--- config.mk ---
export PLATFORM = ihp-sg13g2
export DESIGN_NAME = fetch_unit_bp
export DESIGN_NICKNAME = d
export VERILOG_FILES = /design/src/rtl/fetch_pkg.sv /design/src/rtl/fetch_bht.sv /design/src/rtl/fetch_unit_bp.sv
export SDC_FILE = /design/constraint.sdc
export NUM_CORES = 1
export LEC_CHECK = 0
export ABC_AREA = 0
export BUFFER_PORTS_ARGS = -buffer_cell sg13g2_buf_2
export CAP_MARGIN = 20
export CORE_ASPECT_RATIO = 1.4
export CORE_MARGIN = 20
export CORE_UTILIZATION = 59
export DETAILED_ROUTE_END_ITERATION = 8
export PLACE_DENSITY = 0.95
export SLEW_MARGIN = 15
export SYNTH_ARGS = -nofsm -noshare
export SYNTH_HDL_FRONTEND = slang
export SYNTH_SLANG_ARGS = --single-unit
--- constraint.sdc ---
create_clock -name clk -period 4.7 [get_ports clk]
set_input_delay 0.47 -clock clk [delete_from_list [all_inputs] [get_ports clk]]
set_output_delay 0.47 -clock clk [all_outputs]
set_load 0.01 [all_outputs]
--- src/rtl/fetch_pkg.sv ---
// Shared opcodes, branch-history counter encodings and fetch FSM states
// for the branch-predicting fetch stage.
package fetch_pkg;

   localparam logic [7:0] OPC_JMP = 8'h20;
   localparam logic [7:0] OPC_BCC = 8'h21;

   localparam logic [1:0] CNT_SNT = 2'd0;
   localparam logic [1:0] CNT_WNT = 2'd1;
   localparam logic [1:0] CNT_WT  = 2'd2;
   localparam logic [1:0] CNT_ST  = 2'd3;

   typedef enum logic {S_BOOT, S_RUN} state_e;

   // Saturating 2-bit hysteresis step toward the resolved outcome.
   function automatic logic [1:0] cnt_step(input logic [1:0] cnt, input logic taken);
      if (taken) return (cnt == CNT_ST)  ? CNT_ST  : cnt + 2'd1;
      else       return (cnt == CNT_SNT) ? CNT_SNT : cnt - 2'd1;
   endfunction

endpackage

--- src/rtl/fetch_bht.sv ---
// Branch-history table: array of 2-bit saturating counters with a
// combinational read port and a synchronous update port (no read bypass).
module fetch_bht
   import fetch_pkg::*;
#(
   parameter  int ENTRIES = 16,
   localparam int IDX_W   = $clog2(ENTRIES)
) (
   input  logic             clk,
   input  logic             rst,
   input  logic [IDX_W-1:0] rd_idx,
   output logic [1:0]       rd_cnt,
   input  logic             upd_en,
   input  logic [IDX_W-1:0] upd_idx,
   input  logic             upd_taken
);

   logic [1:0] cnt_q [ENTRIES];
   logic [1:0] cnt_d [ENTRIES];

   // NOTE: every signal written here gets a default first, otherwise the tool infers a latch.
   always_comb begin
      cnt_d = cnt_q;
      if (upd_en) cnt_d[upd_idx] = cnt_step(cnt_q[upd_idx], upd_taken);
   end

   // NOTE: this array is reset like ordinary flops because predictions must be
   // deterministic right after reset; that rules out mapping it to a RAM macro.
   always_ff @(posedge clk or posedge rst) begin
      if (rst) begin
         for (int i = 0; i < ENTRIES; i++) cnt_q[i] <= CNT_WNT;
      end else begin
         cnt_q <= cnt_d;
      end
   end

   assign rd_cnt = cnt_q[rd_idx];

endmodule

--- src/rtl/fetch_unit_bp.sv ---
// Instruction-fetch stage with BHT prediction, valid/ready output register
// and a mispredict redirect path that overrides advance and stall.
module fetch_unit_bp
   import fetch_pkg::*;
#(
   parameter int ADDR_W      = 8,
   parameter int INSTR_W     = 32,
   parameter int PC_STEP     = 2,
   parameter int BHT_ENTRIES = 16,
   parameter int CNT_W       = 16
) (
   input  logic               clk,
   input  logic               rst,
   output logic [ADDR_W-1:0]  imem_addr,
   input  logic [INSTR_W-1:0] imem_data,
   output logic               out_valid,
   input  logic               out_ready,
   output logic [INSTR_W-1:0] out_instr,
   output logic [ADDR_W-1:0]  out_pc,
   output logic               out_pred_taken,
   output logic [ADDR_W-1:0]  out_alt_pc,
   input  logic               res_valid,
   input  logic [ADDR_W-1:0]  res_pc,
   input  logic               res_taken,
   input  logic               res_mispredict,
   input  logic [ADDR_W-1:0]  res_redirect_pc,
   output logic               flush,
   output logic [CNT_W-1:0]   mispredict_cnt
);

   localparam int               STEP_SH = $clog2(PC_STEP);
   localparam int               IDX_W   = $clog2(BHT_ENTRIES);
   localparam logic [ADDR_W-1:0] STEP   = ADDR_W'(PC_STEP);

   state_e               state_q, state_d;
   logic [ADDR_W-1:0]    pc_q, pc_d;
   logic                 out_valid_q, out_valid_d;
   logic [INSTR_W-1:0]   out_instr_q, out_instr_d;
   logic [ADDR_W-1:0]    out_pc_q, out_pc_d;
   logic                 out_pred_q, out_pred_d;
   logic [ADDR_W-1:0]    out_alt_q, out_alt_d;
   logic [CNT_W-1:0]     miss_cnt_q, miss_cnt_d;

   logic [7:0]           opcode;
   logic                 is_jmp, is_bcc, pred_taken, adv;
   logic [ADDR_W-1:0]    jmp_tgt, bcc_tgt, pc_seq;
   logic [1:0]           bht_cnt;
   logic                 unused_bits;

   assign opcode     = imem_data[INSTR_W-1 -: 8];
   assign is_jmp     = (opcode == OPC_JMP);
   assign is_bcc     = (opcode == OPC_BCC);
   assign jmp_tgt    = imem_data[ADDR_W+15:16];
   assign bcc_tgt    = imem_data[ADDR_W-1:0];
   assign pc_seq     = pc_q + STEP;
   assign pred_taken = is_bcc && (bht_cnt >= CNT_WT);
   assign adv        = (state_q == S_RUN) && (!out_valid_q || out_ready);
   assign flush      = res_valid && res_mispredict;
   assign unused_bits = ^{imem_data, res_pc};

   fetch_bht #(.ENTRIES(BHT_ENTRIES)) u_bht (
      .clk       (clk),
      .rst       (rst),
      .rd_idx    (pc_q[STEP_SH +: IDX_W]),
      .rd_cnt    (bht_cnt),
      .upd_en    (res_valid),
      .upd_idx   (res_pc[STEP_SH +: IDX_W]),
      .upd_taken (res_taken)
   );

   always_comb begin
      state_d     = S_RUN;   // boot lasts exactly one cycle
      pc_d        = pc_q;
      out_valid_d = out_valid_q;
      out_instr_d = out_instr_q;
      out_pc_d    = out_pc_q;
      out_pred_d  = out_pred_q;
      out_alt_d   = out_alt_q;
      miss_cnt_d  = miss_cnt_q;

      if (flush) begin
         pc_d        = res_redirect_pc;
         out_valid_d = 1'b0;
         if (miss_cnt_q != '1) miss_cnt_d = miss_cnt_q + CNT_W'(1);
      end else if (adv) begin
         out_valid_d = 1'b1;
         out_instr_d = imem_data;
         out_pc_d    = pc_q;
         out_pred_d  = pred_taken;
         out_alt_d   = pred_taken ? pc_seq : bcc_tgt;
         if (is_jmp)          pc_d = jmp_tgt;
         else if (pred_taken) pc_d = bcc_tgt;
         else                 pc_d = pc_seq;
      end
   end

   // NOTE: state registers use non-blocking assignments so every flop samples pre-edge values.
   always_ff @(posedge clk or posedge rst) begin
      if (rst) begin
         state_q     <= S_BOOT;
         pc_q        <= '0;
         out_valid_q <= 1'b0;
         out_instr_q <= '0;
         out_pc_q    <= '0;
         out_pred_q  <= 1'b0;
         out_alt_q   <= '0;
         miss_cnt_q  <= '0;
      end else begin
         state_q     <= state_d;
         pc_q        <= pc_d;
         out_valid_q <= out_valid_d;
         out_instr_q <= out_instr_d;
         out_pc_q    <= out_pc_d;
         out_pred_q  <= out_pred_d;
         out_alt_q   <= out_alt_d;
         miss_cnt_q  <= miss_cnt_d;
      end
   end

   assign imem_addr      = pc_q;
   assign out_valid      = out_valid_q;
   assign out_instr      = out_instr_q;
   assign out_pc         = out_pc_q;
   assign out_pred_taken = out_pred_q;
   assign out_alt_pc     = out_alt_q;
   assign mispredict_cnt = miss_cnt_q;

endmodule

==> impl_metrics.tcl, run 1 <==
set metrics [dict create \
    grt_pass1_wl_mm 30.8 \
    postLayoutCoreUtil_pct 72.3 \
    grt_pass1_vias 3965 \
    synth_cell_types 33 \
    vias 4179 \
    finalSetupViolations 0 \
    r2r_start "imem_addr[3]" \
    crit_fanout 8 \
    cp_top_family "simple AND/OR/NAND/NOR gates" \
    cts_tree "done" \
    avgSynthCellArea_um2 22.1 \
    reg2reg_to "out_alt_pc[5]" \
    reg2reg_slack_ps 2770 \
    diodes 0 \
    num_tap_cells 0 \
    switching_share_pct 21.8 \
    core-area_um2 15800 \
    slew_headroom_pct 84.7 \
    start_util_pct 60.3 \
    final.setup.tns_ps 0 \
    worst_pin_slew_ps 384 \
    first_pass_iters 4 \
    die_width_um 147 \
    dieArea_um2 28000 \
    synth_ff_type "dfrbpq_1" \
    clkSlewWorstSetupHoldPaths_ps 30 \
    cts_setup_buffers 0 \
    dr_wl_metal4_mm 1.28 \
    syn_nets 485 \
    overflow 0 \
    p_leak_nw 378 \
    drc_errors 0 \
    drive_above_1_share_pct 24.4 \
    grtUsagemetal2_pct 29.2 \
    grt_max_degree 17 \
    path_buf_inv 3 \
    dp_hpwl_mm 15.8 \
    clkLatencyLatePin_ps 310 \
    fmaxAchievable_ghz 0.515 \
    worst_path_max_delay_cell "nand3_1" \
    drt_iter0_markers 376 \
    comb_power_share_pct 19.8 \
    route.metal3.wl_mm 8.13 \
    gp_congestion 0.582 \
    wirelength_mm 21.1 \
    seqPwrFrac_pct 55.3 \
    hold_viol 0 \
    numCtsBuffers 17 \
    cts.path.max_buffers 2 \
    min_path_type "flip-flop to flip-flop" \
    violations "fanout limit" \
    area_growth_pct 19.9 \
    ys_seq_area_share_pct 55.1 \
    clockRootBuffer "buf_8" \
    whs_ps 287 \
    drv_cap 0 \
    cp-start-kind "input port" \
    clock_skew_ps 18.8 \
    synth.cell_area_um2 9520 \
    ant_nets 0 \
    power.density_nw_per_um2 271 \
    clock_sinks 107 \
    rows 39 \
    nets 645 \
    io_pins 129 \
    clkPwrFrac_pct 24.9 \
    grtUsagemetal3_pct 12.9 \
    grt.busiest_layer "Metal2" \
    max_stage_delay_ps 370 \
    vdd_drop_max_uv 1800 \
    antenna_found_initial 0 \
    worstPathRequired_ps 4880 \
    holdPathStages 2 \
    port_buffers 124 \
    cts_hold_buf 0 \
    intPower_w 0.00242 \
    die_y_um 190 \
    worstHoldStart "out_instr[24]" \
    rsz0062_at_grt "no" \
    ys_warn_count 1 \
    grt_usage_pct 10.1 \
    wl_metal2_mm 11.7 \
    drv_fanout 1 \
    worst-setup-path-type "input port to flip-flop" \
    min_period_ps 1940 \
    layout_worst_path_cycle_share_pct 41.3 \
    min_to "out_instr[24]" \
    outcome "finished, violations left" \
    wire_per_inst_um 35.5 \
    cp.arrival_ps 2120 \
    crit_chain "buf_2, or2_1, nor4_2, nand3_1, buf_1, buf_1, mux2_1, mux2_1" \
    use_metal4_pct 0.478 \
    htreeDepth 4 \
    ys_seq_elements 107 \
    cp-end-kind "flip-flop" \
    viasPerCell 7.04 \
    synthCells 431 \
    final-max-slew-violation-count 0 \
    switching_power_w 0.000674 \
    rr_worst_depth 8 \
    cts.repair.resized 0 \
]
[cell usage after synthesis, types with 2 or more instances]
| library cell | number | area [um^2] |
|---|---|---|
| a221oi_1 | 2 | 29.0 |
| and2_1 | 8 | 72.6 |
| dfrbpq_1 | 107 | 5240 |
| nand4_1 | 7 | 76.2 |
| nor2_1 | 27 | 196 |
| a21oi_1 | 17 | 154 |
| nand3_1 | 16 | 145 |
| nor2b_1 | 5 | 45.4 |
| buf_4 | 2 | 29.0 |
| xor2_1 | 6 | 87.1 |
| buf_2 | 6 | 54.4 |
| inv_1 | 13 | 70.8 |
| nor3_1 | 6 | 54.4 |
| mux2_1 | 87 | 1580 |
| xnor2_1 | 11 | 160 |
| a22oi_1 | 2 | 21.7 |
| o21ai_1 | 25 | 227 |
| nand2_1 | 25 | 181 |
| mux4_1 | 15 | 572 |
| buf_8 | 4 | 94.3 |
| or2_1 | 3 | 27.2 |
| nand2b_1 | 12 | 109 |
| buf_1 | 12 | 87.1 |
| nand3b_1 | 2 | 25.4 |
| a21oi_2 | 3 | 43.5 |
[through the flow]
| step | total power (W) | std cells | instance area [um^2] | setup WS [ps] |
|---|---|---|---|---|
| 4_1_cts | 0.00310 | 594 | 11400 | 2780 |
| 6_report | 0.00309 | 594 | 11400 | 2760 |
| 3_3_place_gp | 0.00227 | 572 | 10600 | 2670 |
| 2_1_floorplan | 0.00209 | 431 | 9520 | 2180 |
| 3_5_place_dp | 0.00231 | 572 | 10600 | 2590 |
| 5_1_grt | 0.00319 | 594 | 11400 | 2730 |
[worst min-delay path: cells and delay by family, from the launching register on]
kind / cells / cell delay, ps
DFF: 1 / 180
and+or+nand+nor: 1 / 40
AOI/OAI and AO/OA: 1 / 40
[power by group through the flow]
stage / Sequential (W) / Clock [W] / Combinational (W)
after floorplan: 0.00170 / 0 / 0.000391
after global placement: 0.00170 / 0 / 0.000570
after detailed placement: 0.00172 / 0 / 0.000597
after CTS: 0.00171 / 0.000775 / 0.000614
after global routing: 0.00173 / 0.000809 / 0.000655
final: 0.00171 / 0.000770 / 0.000611
[registers in the layout, indices dropped and copies added (netlist names)]
register	flops
mispredict_cnt	16
out_instr	32
out_pred_taken	1
imem_addr	8
out_pc	8
state_q	1
out_valid	1
out_alt_pc	8
u_bht.cnt_q	32
[cell usage in the layout, fill, tap and decap left out]
master      n
buf_2     124
dfrbpq_1  107
mux2_1     87
buf_1      42
nor2_1     27
nand2_1    25
o21ai_1    25
inv_1      18
a21oi_1    17
nand3_1    16
buf_16     16
mux4_1     15
nand2b_1   12
xnor2_1    11
and2_1      8
nand4_1     7
xor2_1      6
nor3_1      6
nor2b_1     5
or2_1       3
a21oi_2     3
nand3b_1    2
a22oi_1     2
a221oi_1    2
nor4_1      1
and3_1      1
nor4_2      1
and4_1      1
a21o_1      1
or3_1       1
buf_8       1
tiehi       1
[metal layers]
layer | up-vias | part of all wire (%)
Metal3 | 215 | 39
Metal4 | 2 | 6.1
Metal5 | - | 0.0047
Metal2 | 2004 | 55
Metal1 | 1958 | -
[cell families after synthesis]
group | Yosys count | share of synthesized area, %
XOR/XNOR | 17 | 2.59
AND/OR/NAND/NOR | 116 | 10.6
multiplexers | 102 | 22.6
other | 1 | 0.0762
buffers and inverters | 38 | 4.00
flip-flops | 107 | 55.1
AO/OA/AOI/OAI | 50 | 5.13
[worst max-delay path by stage]
stage	cells past startpoint	from	to	slack (ps)
final	8	imem_data[26]	out_alt_pc[5]	2760
after global routing	9	imem_data[26]	imem_addr[2]	2730
after CTS	7	imem_addr[1]	out_alt_pc[5]	2780
after detailed placement	8	res_pc[1]	u_bht.cnt_q[7]	2590
after global placement	8	imem_data[26]	out_alt_pc[3]	2670
after floorplan	1	rst	imem_addr[0]	2180
[cell type report]
class / count / area, um^2
Clock buffer: 17 / 749
Clock inverter: 5 / 27.2
Fill cell: 586 / 4360
Inverter: 13 / 70.8
Multi-Input combinational cell: 285 / 3890
Sequential cell: 107 / 5240
Tie cell: 1 / 7.26
Timing Repair Buffer: 166 / 1430
No activity file was read; power rests on OpenSTA's default activity.
==> run 2: changes to the inputs <==
Settings changed: ABC_AREA 0 to 1, CORE_UTILIZATION 59 to 55, PLACE_DENSITY 0.95 to 0.91.
Clock period 4.7 ns to 2 ns, I/O delays scaled along.
==> impl_metrics.tcl, run 2 <==
set metrics [dict create \
    ys_warn_count 1 \
    diodes 0 \
    worst-setup-path-type "flip-flop to flip-flop" \
    viasPerCell 6.17 \
    nFillCells 766 \
    layout_worst_path_cycle_share_pct 77.6 \
    cp-end-kind "flip-flop" \
    grt_usage_pct 9.73 \
    io_pins 129 \
    core-area_um2 16800 \
    hold_viol 0 \
    gp_congestion 0.593 \
    violations "fanout limit" \
    wirelength_mm 21.6 \
    synth.cell_area_um2 9570 \
    cts_tree "done" \
    nets 842 \
    finalSetupViolations 0 \
    rows 40 \
    clock_skew_ps 10.7 \
    synth_cell_types 29 \
    dp_hpwl_mm 17.4 \
    path_common_cell "nand3_1" \
    cp_top_family "simple AND/OR/NAND/NOR gates" \
    vdd_drop_max_uv 6810 \
    vias 4882 \
    multiInputGateArea_um2 3570 \
    wl_metal2_mm 12.1 \
    syn_nets 670 \
    min_path_type "input port to flip-flop" \
    cts_setup_buffers 0 \
    synth_ff_type "dfrbpq_1" \
    place_inst 769 \
    power.density_nw_per_um2 579 \
    rsz0062_at_grt "no" \
    dieArea_um2 29700 \
    fmaxAchievable_ghz 0.645 \
    drv_cap 0 \
    ys_seq_elements 107 \
    yosysTopAreaCellShare_pct 54.8 \
    cp-start-kind "flip-flop" \
    max_stage_delay_ps 270 \
    drc_errors 0 \
    die_width_um 152 \
    grt_pass1_wl_mm 32.7 \
    crit_fanout 8 \
    synthCells 616 \
    placed_cell_area_um2 10900 \
    design_area_um2 11600 \
    synthTopCellsByArea "dfrbpq_1 55%, inv_1 5.6%, o21ai_1 5.4%, nand2_1 5.4%, nand3_1 5.2%" \
    worstPathRequired_ps 2160 \
    cts_hold_buf 0 \
    drv_fanout 1 \
    clkLatencyLatePin_ps 300 \
    final.setup.tns_ps 0 \
    htreeDepth 4 \
    num_tap_cells 0 \
    p_leak_nw 403 \
    worst_pin_slew_ps 337 \
    layout_commonest_cell "buf_2" \
    grt_pass1_vias 4693 \
    clkSlewWorstSetupHoldPaths_ps 30 \
    final-max-slew-violation-count 0 \
    seq_area_um2 5240 \
    clock_sinks 107 \
    dr_wl_metal4_mm 1.17 \
    grt_max_degree 17 \
    overflow 0 \
    port_buffers 124 \
    finalNonFillerCells 791 \
    ant_nets 0 \
    clockRootBuffer "buf_8" \
    first_pass_iters 5 \
    outcome "finished, violations left" \
    start_util_pct 57.1 \
    antenna_found_initial 0 \
    avgSynthCellArea_um2 15.5 \
    min_period_ps 1550 \
    worst_path_max_delay_cell "dfrbpq_1" \
    area_growth_pct 21.7 \
    yosys.area.top_type "dfrbpq_1" \
    route.metal3.wl_mm 8.37 \
    cts.path.max_buffers 2 \
    ys_seq_area_share_pct 54.8 \
    drive_above_1_share_pct 20.4 \
    yosysMostFrequentCell "dfrbpq_1" \
    die_y_um 196 \
    wire_per_inst_um 27.3 \
    numCtsBuffers 17 \
    power_w 0.00674 \
    path_buf_inv 2 \
    slew_headroom_pct 86.6 \
    cp.arrival_ps 1710 \
    synthTopCellsByCount "107 x dfrbpq_1, 98 x inv_1, 71 x nand2_1, 66 x nor2_1, 57 x o21ai_1" \
    crit_chain "buf_1, nand2_1, nand3_1, nand3_1, nand3_1, nand2_1, nand2_2, buf_1, a21oi_1, o21ai_1" \
    drt_iter0_markers 319 \
    final_cell_mix "126 x buf_2, 107 x dfrbpq_1, 102 x inv_1" \
    cts.repair.resized 0 \
]
==> run 2: changes by cell type in the layout (fill, tap and decap cells not counted), moves of 6 or more <==
cell	delta
mux2_1	-74
nand2b_1	-7
a22oi_1	+21
nand3_1	+39
a21oi_1	+32
nand2_1	+46
and2_1	-6
nor2_1	+39
o21ai_1	+32
mux4_1	-15
inv_1	+84
==> run 2: final cells by class <==
cell class,instances,area share (%)
Clock inverter,5,0.234
Clock buffer,17,6.43
Sequential cell,107,45.0
Tie cell,1,0.0623
Multi-Input combinational cell,386,30.7
Inverter,102,4.88
Timing Repair Buffer,173,12.7
==> run 2: routing by layer <==
layer	vias to the layer above	track usage [%]	share of wire, %
Metal5	-	0	0
Metal4	0	0.262	5.4
Metal3	217	13.1	39
Metal2	2219	27.4	56
Metal1	2446	-	-
==> run 2: cell families (layout without fill, tap and decap cells) <==
family                 Yosys count  after routing  synth area share, %
XOR/XNOR                        16             16                 2.43
multiplexers                    14             14                 2.67
flip-flops                     107            107                 54.8
other                            1              1               0.0758
AO/OA/AOI/OAI                  132            132                 13.1
AND/OR/NAND/NOR                224            224                 19.1
buffers and inverters          122            297                 7.88
==> run 2: per-stage QoR <==
stage	setup WS [ps]	util, %	hold slack, ps
finish	449	69.5	95.0
floorplan	655	-	280
global placement	455	64.8	279
detailed placement	393	64.8	282
global route	322	69.5	73.9
CTS	482	69.5	77.8
==> run 2: final timing paths <==
kind / from / end / slack, ps / depth (start not counted)
max reg2reg: imem_addr[1] / imem_addr[0] / 450 / 10
min in group asynchronous: rst / u_bht.cnt_q[16] / 150 / 2
min reg2reg: out_instr[19] / out_instr[19] / 290 / 2
max in group asynchronous: rst / out_alt_pc[4] / 1200 / 5
min: imem_data[18] / out_instr[18] / 100 / 3
max: imem_addr[1] / imem_addr[0] / 450 / 10
==> run 2: worst min-delay path: stages <==
cell,delay (ps)
buf_2,50
nor2_1,40
a21oi_1,40
==> run 2: power by group <==
group,switching [W],internal [W]
combinational,0.000707,0.000497
sequential,0.000224,0.00351
clock,0.000599,0.00120
total,0.00153,0.00521
==> run 3: changes to the inputs <==
Clock period 2 ns to 1.59 ns, I/O delays scaled along.
==> impl_metrics.tcl, run 3 (synthesis results as in run 2) <==
set metrics [dict create \
    outcome "finished, violations left" \
    violations "fanout limit" \
    htreeDepth 4 \
    rows 40 \
    antenna_found_initial 0 \
    grt_pass1_vias 4743 \
    max_stage_delay_ps 220 \
    cp-end-kind "flip-flop" \
    hold_viol 0 \
    clkSlewWorstSetupHoldPaths_ps 30 \
    die_y_um 196 \
    grt_pass1_wl_mm 32.5 \
    drt_iter0_markers 298 \
    rr_worst_depth 12 \
    power.density_nw_per_um2 722 \
    finalNonFillerCells 797 \
    fin_ws_ps 163 \
    crit_fanout 8 \
    ant_nets 0 \
    final_cell_mix "128 x buf_2, 107 x dfrbpq_1, 102 x inv_1" \
    slew_headroom_pct 87.3 \
    grt_usage_pct 9.63 \
    dp_slack_ps 139 \
    finalSetupViolations 0 \
    clock_skew_ps 7.06 \
    clkLatencyLatePin_ps 300 \
    viasPerCell 6.29 \
    cp.arrival_ps 1590 \
    vdd_drop_max_uv 6950 \
    drv_cap 0 \
    numCtsBuffers 17 \
    path_buf_inv 4 \
    die_width_um 152 \
    vias 5011 \
    min_period_ps 1430 \
    holdPathStages 2 \
    whs_ps 46.2 \
    worst-setup-path-type "flip-flop to flip-flop" \
    core-area_um2 16800 \
    worst_path_max_delay_cell "dfrbpq_1" \
    layout_worst_path_cycle_share_pct 89.7 \
    worst_pin_slew_ps 318 \
    nets 848 \
    start_util_pct 57.1 \
    min_path_type "input port to flip-flop" \
    layout_commonest_cell "buf_2" \
    clock_sinks 107 \
    cts.path.max_buffers 2 \
    dp_hpwl_mm 16.9 \
    drv_fanout 1 \
    cp_top_family "simple AND/OR/NAND/NOR gates" \
    port_buffers 124 \
    cts_hold_buf 0 \
    num_tap_cells 0 \
    clockRootBuffer "buf_8" \
    worstPathRequired_ps 1750 \
    cts_tree "done" \
    grt_max_degree 17 \
    fmaxAchievable_ghz 0.701 \
    first_pass_iters 5 \
    cp-start-kind "flip-flop" \
    worstSetupPathDepth 12 \
    overflow 0 \
    p_leak_nw 393 \
    wire_per_inst_um 26.6 \
    crit_chain "inv_2, nor2_1, nand2_1, nand3_1, nand3_1, nand2_2, nand2_2, inv_2, buf_8, buf_1, o21ai_1, o21ai_1" \
    wirelength_mm 21.2 \
    gp_congestion 0.598 \
    final.setup.tns_ps 0 \
    dieArea_um2 29700 \
    diodes 0 \
    drive_above_1_share_pct 21.3 \
    area_growth_pct 22.9 \
    final-max-slew-violation-count 0 \
    drc_errors 0 \
    io_pins 129 \
    place_inst 771 \
]
## run 3: cell count changes in the layout (fill, tap and decap cells not counted)
cell     before  now
nand2_1      71   69
buf_8         1    4
buf_1        47   46
nand2_2       5    7
buf_2       126  128
buf_4         0    2
## run 3: worst reg2reg max path, stage by stage (launching register included)
cell and delay, ps:
dfrbpq_1 220, inv_2 90, nor2_1 130, nand2_1 90, nand3_1 70, nand3_1 100
nand2_2 70, nand2_2 100, inv_2 110, buf_8 110, buf_1 90, o21ai_1 70
o21ai_1 50
## run 3: routing by layer
metal   track usage [%]  wire, um  vias up
Metal4            0.200      1420        6
Metal1                -         -     2462
Metal5                0        42        -
Metal2             26.7     11400     2273
Metal3             13.3      8370      270
## run 3: metrics by stage
stage / cell area [um^2] / total power [W] / utilization [%]
after floorplan: 9580 / 0.00553 / -
after global placement: 10900 / 0.00614 / 65.3
after detailed placement: 10900 / 0.00622 / 65.3
after CTS: 11700 / 0.00852 / 69.9
after global routing: 11800 / 0.00882 / 70.2
final: 11800 / 0.00849 / 70.2
## run 3: power breakdown
part	switching [W]	internal (W)
clock	0.000763	0.00152
combinational	0.000888	0.000640
sequential	0.000270	0.00441
## run 3: cell type report
| cell class | instances | area, um^2 |
|---|---|---|
| Clock buffer | 17 | 749 |
| Clock inverter | 5 | 27.2 |
| Fill cell | 776 | 5000 |
| Inverter | 102 | 568 |
| Multi-Input combinational cell | 386 | 3580 |
| Sequential cell | 107 | 5240 |
| Tie cell | 1 | 7.26 |
| Timing Repair Buffer | 179 | 1590 |
## run 3: repair_timing
item,in CTS,in global routing
setup buffers,0,4
setup endpoints to repair,0,9
gates resized for setup,0,3
endpoints found under the hold margin,0,0
## run 3: worst paths after layout
kind                       slack, ps       endpoint     startpoint
max in group asynchronous        950  out_alt_pc[4]            rst
min in group asynchronous        150  out_instr[17]            rst
max                              160  out_alt_pc[2]   imem_addr[2]
min                               50  out_instr[12]  imem_data[12]
max reg2reg                      160  out_alt_pc[2]   imem_addr[2]
min reg2reg                      290  out_instr[20]  out_instr[20]
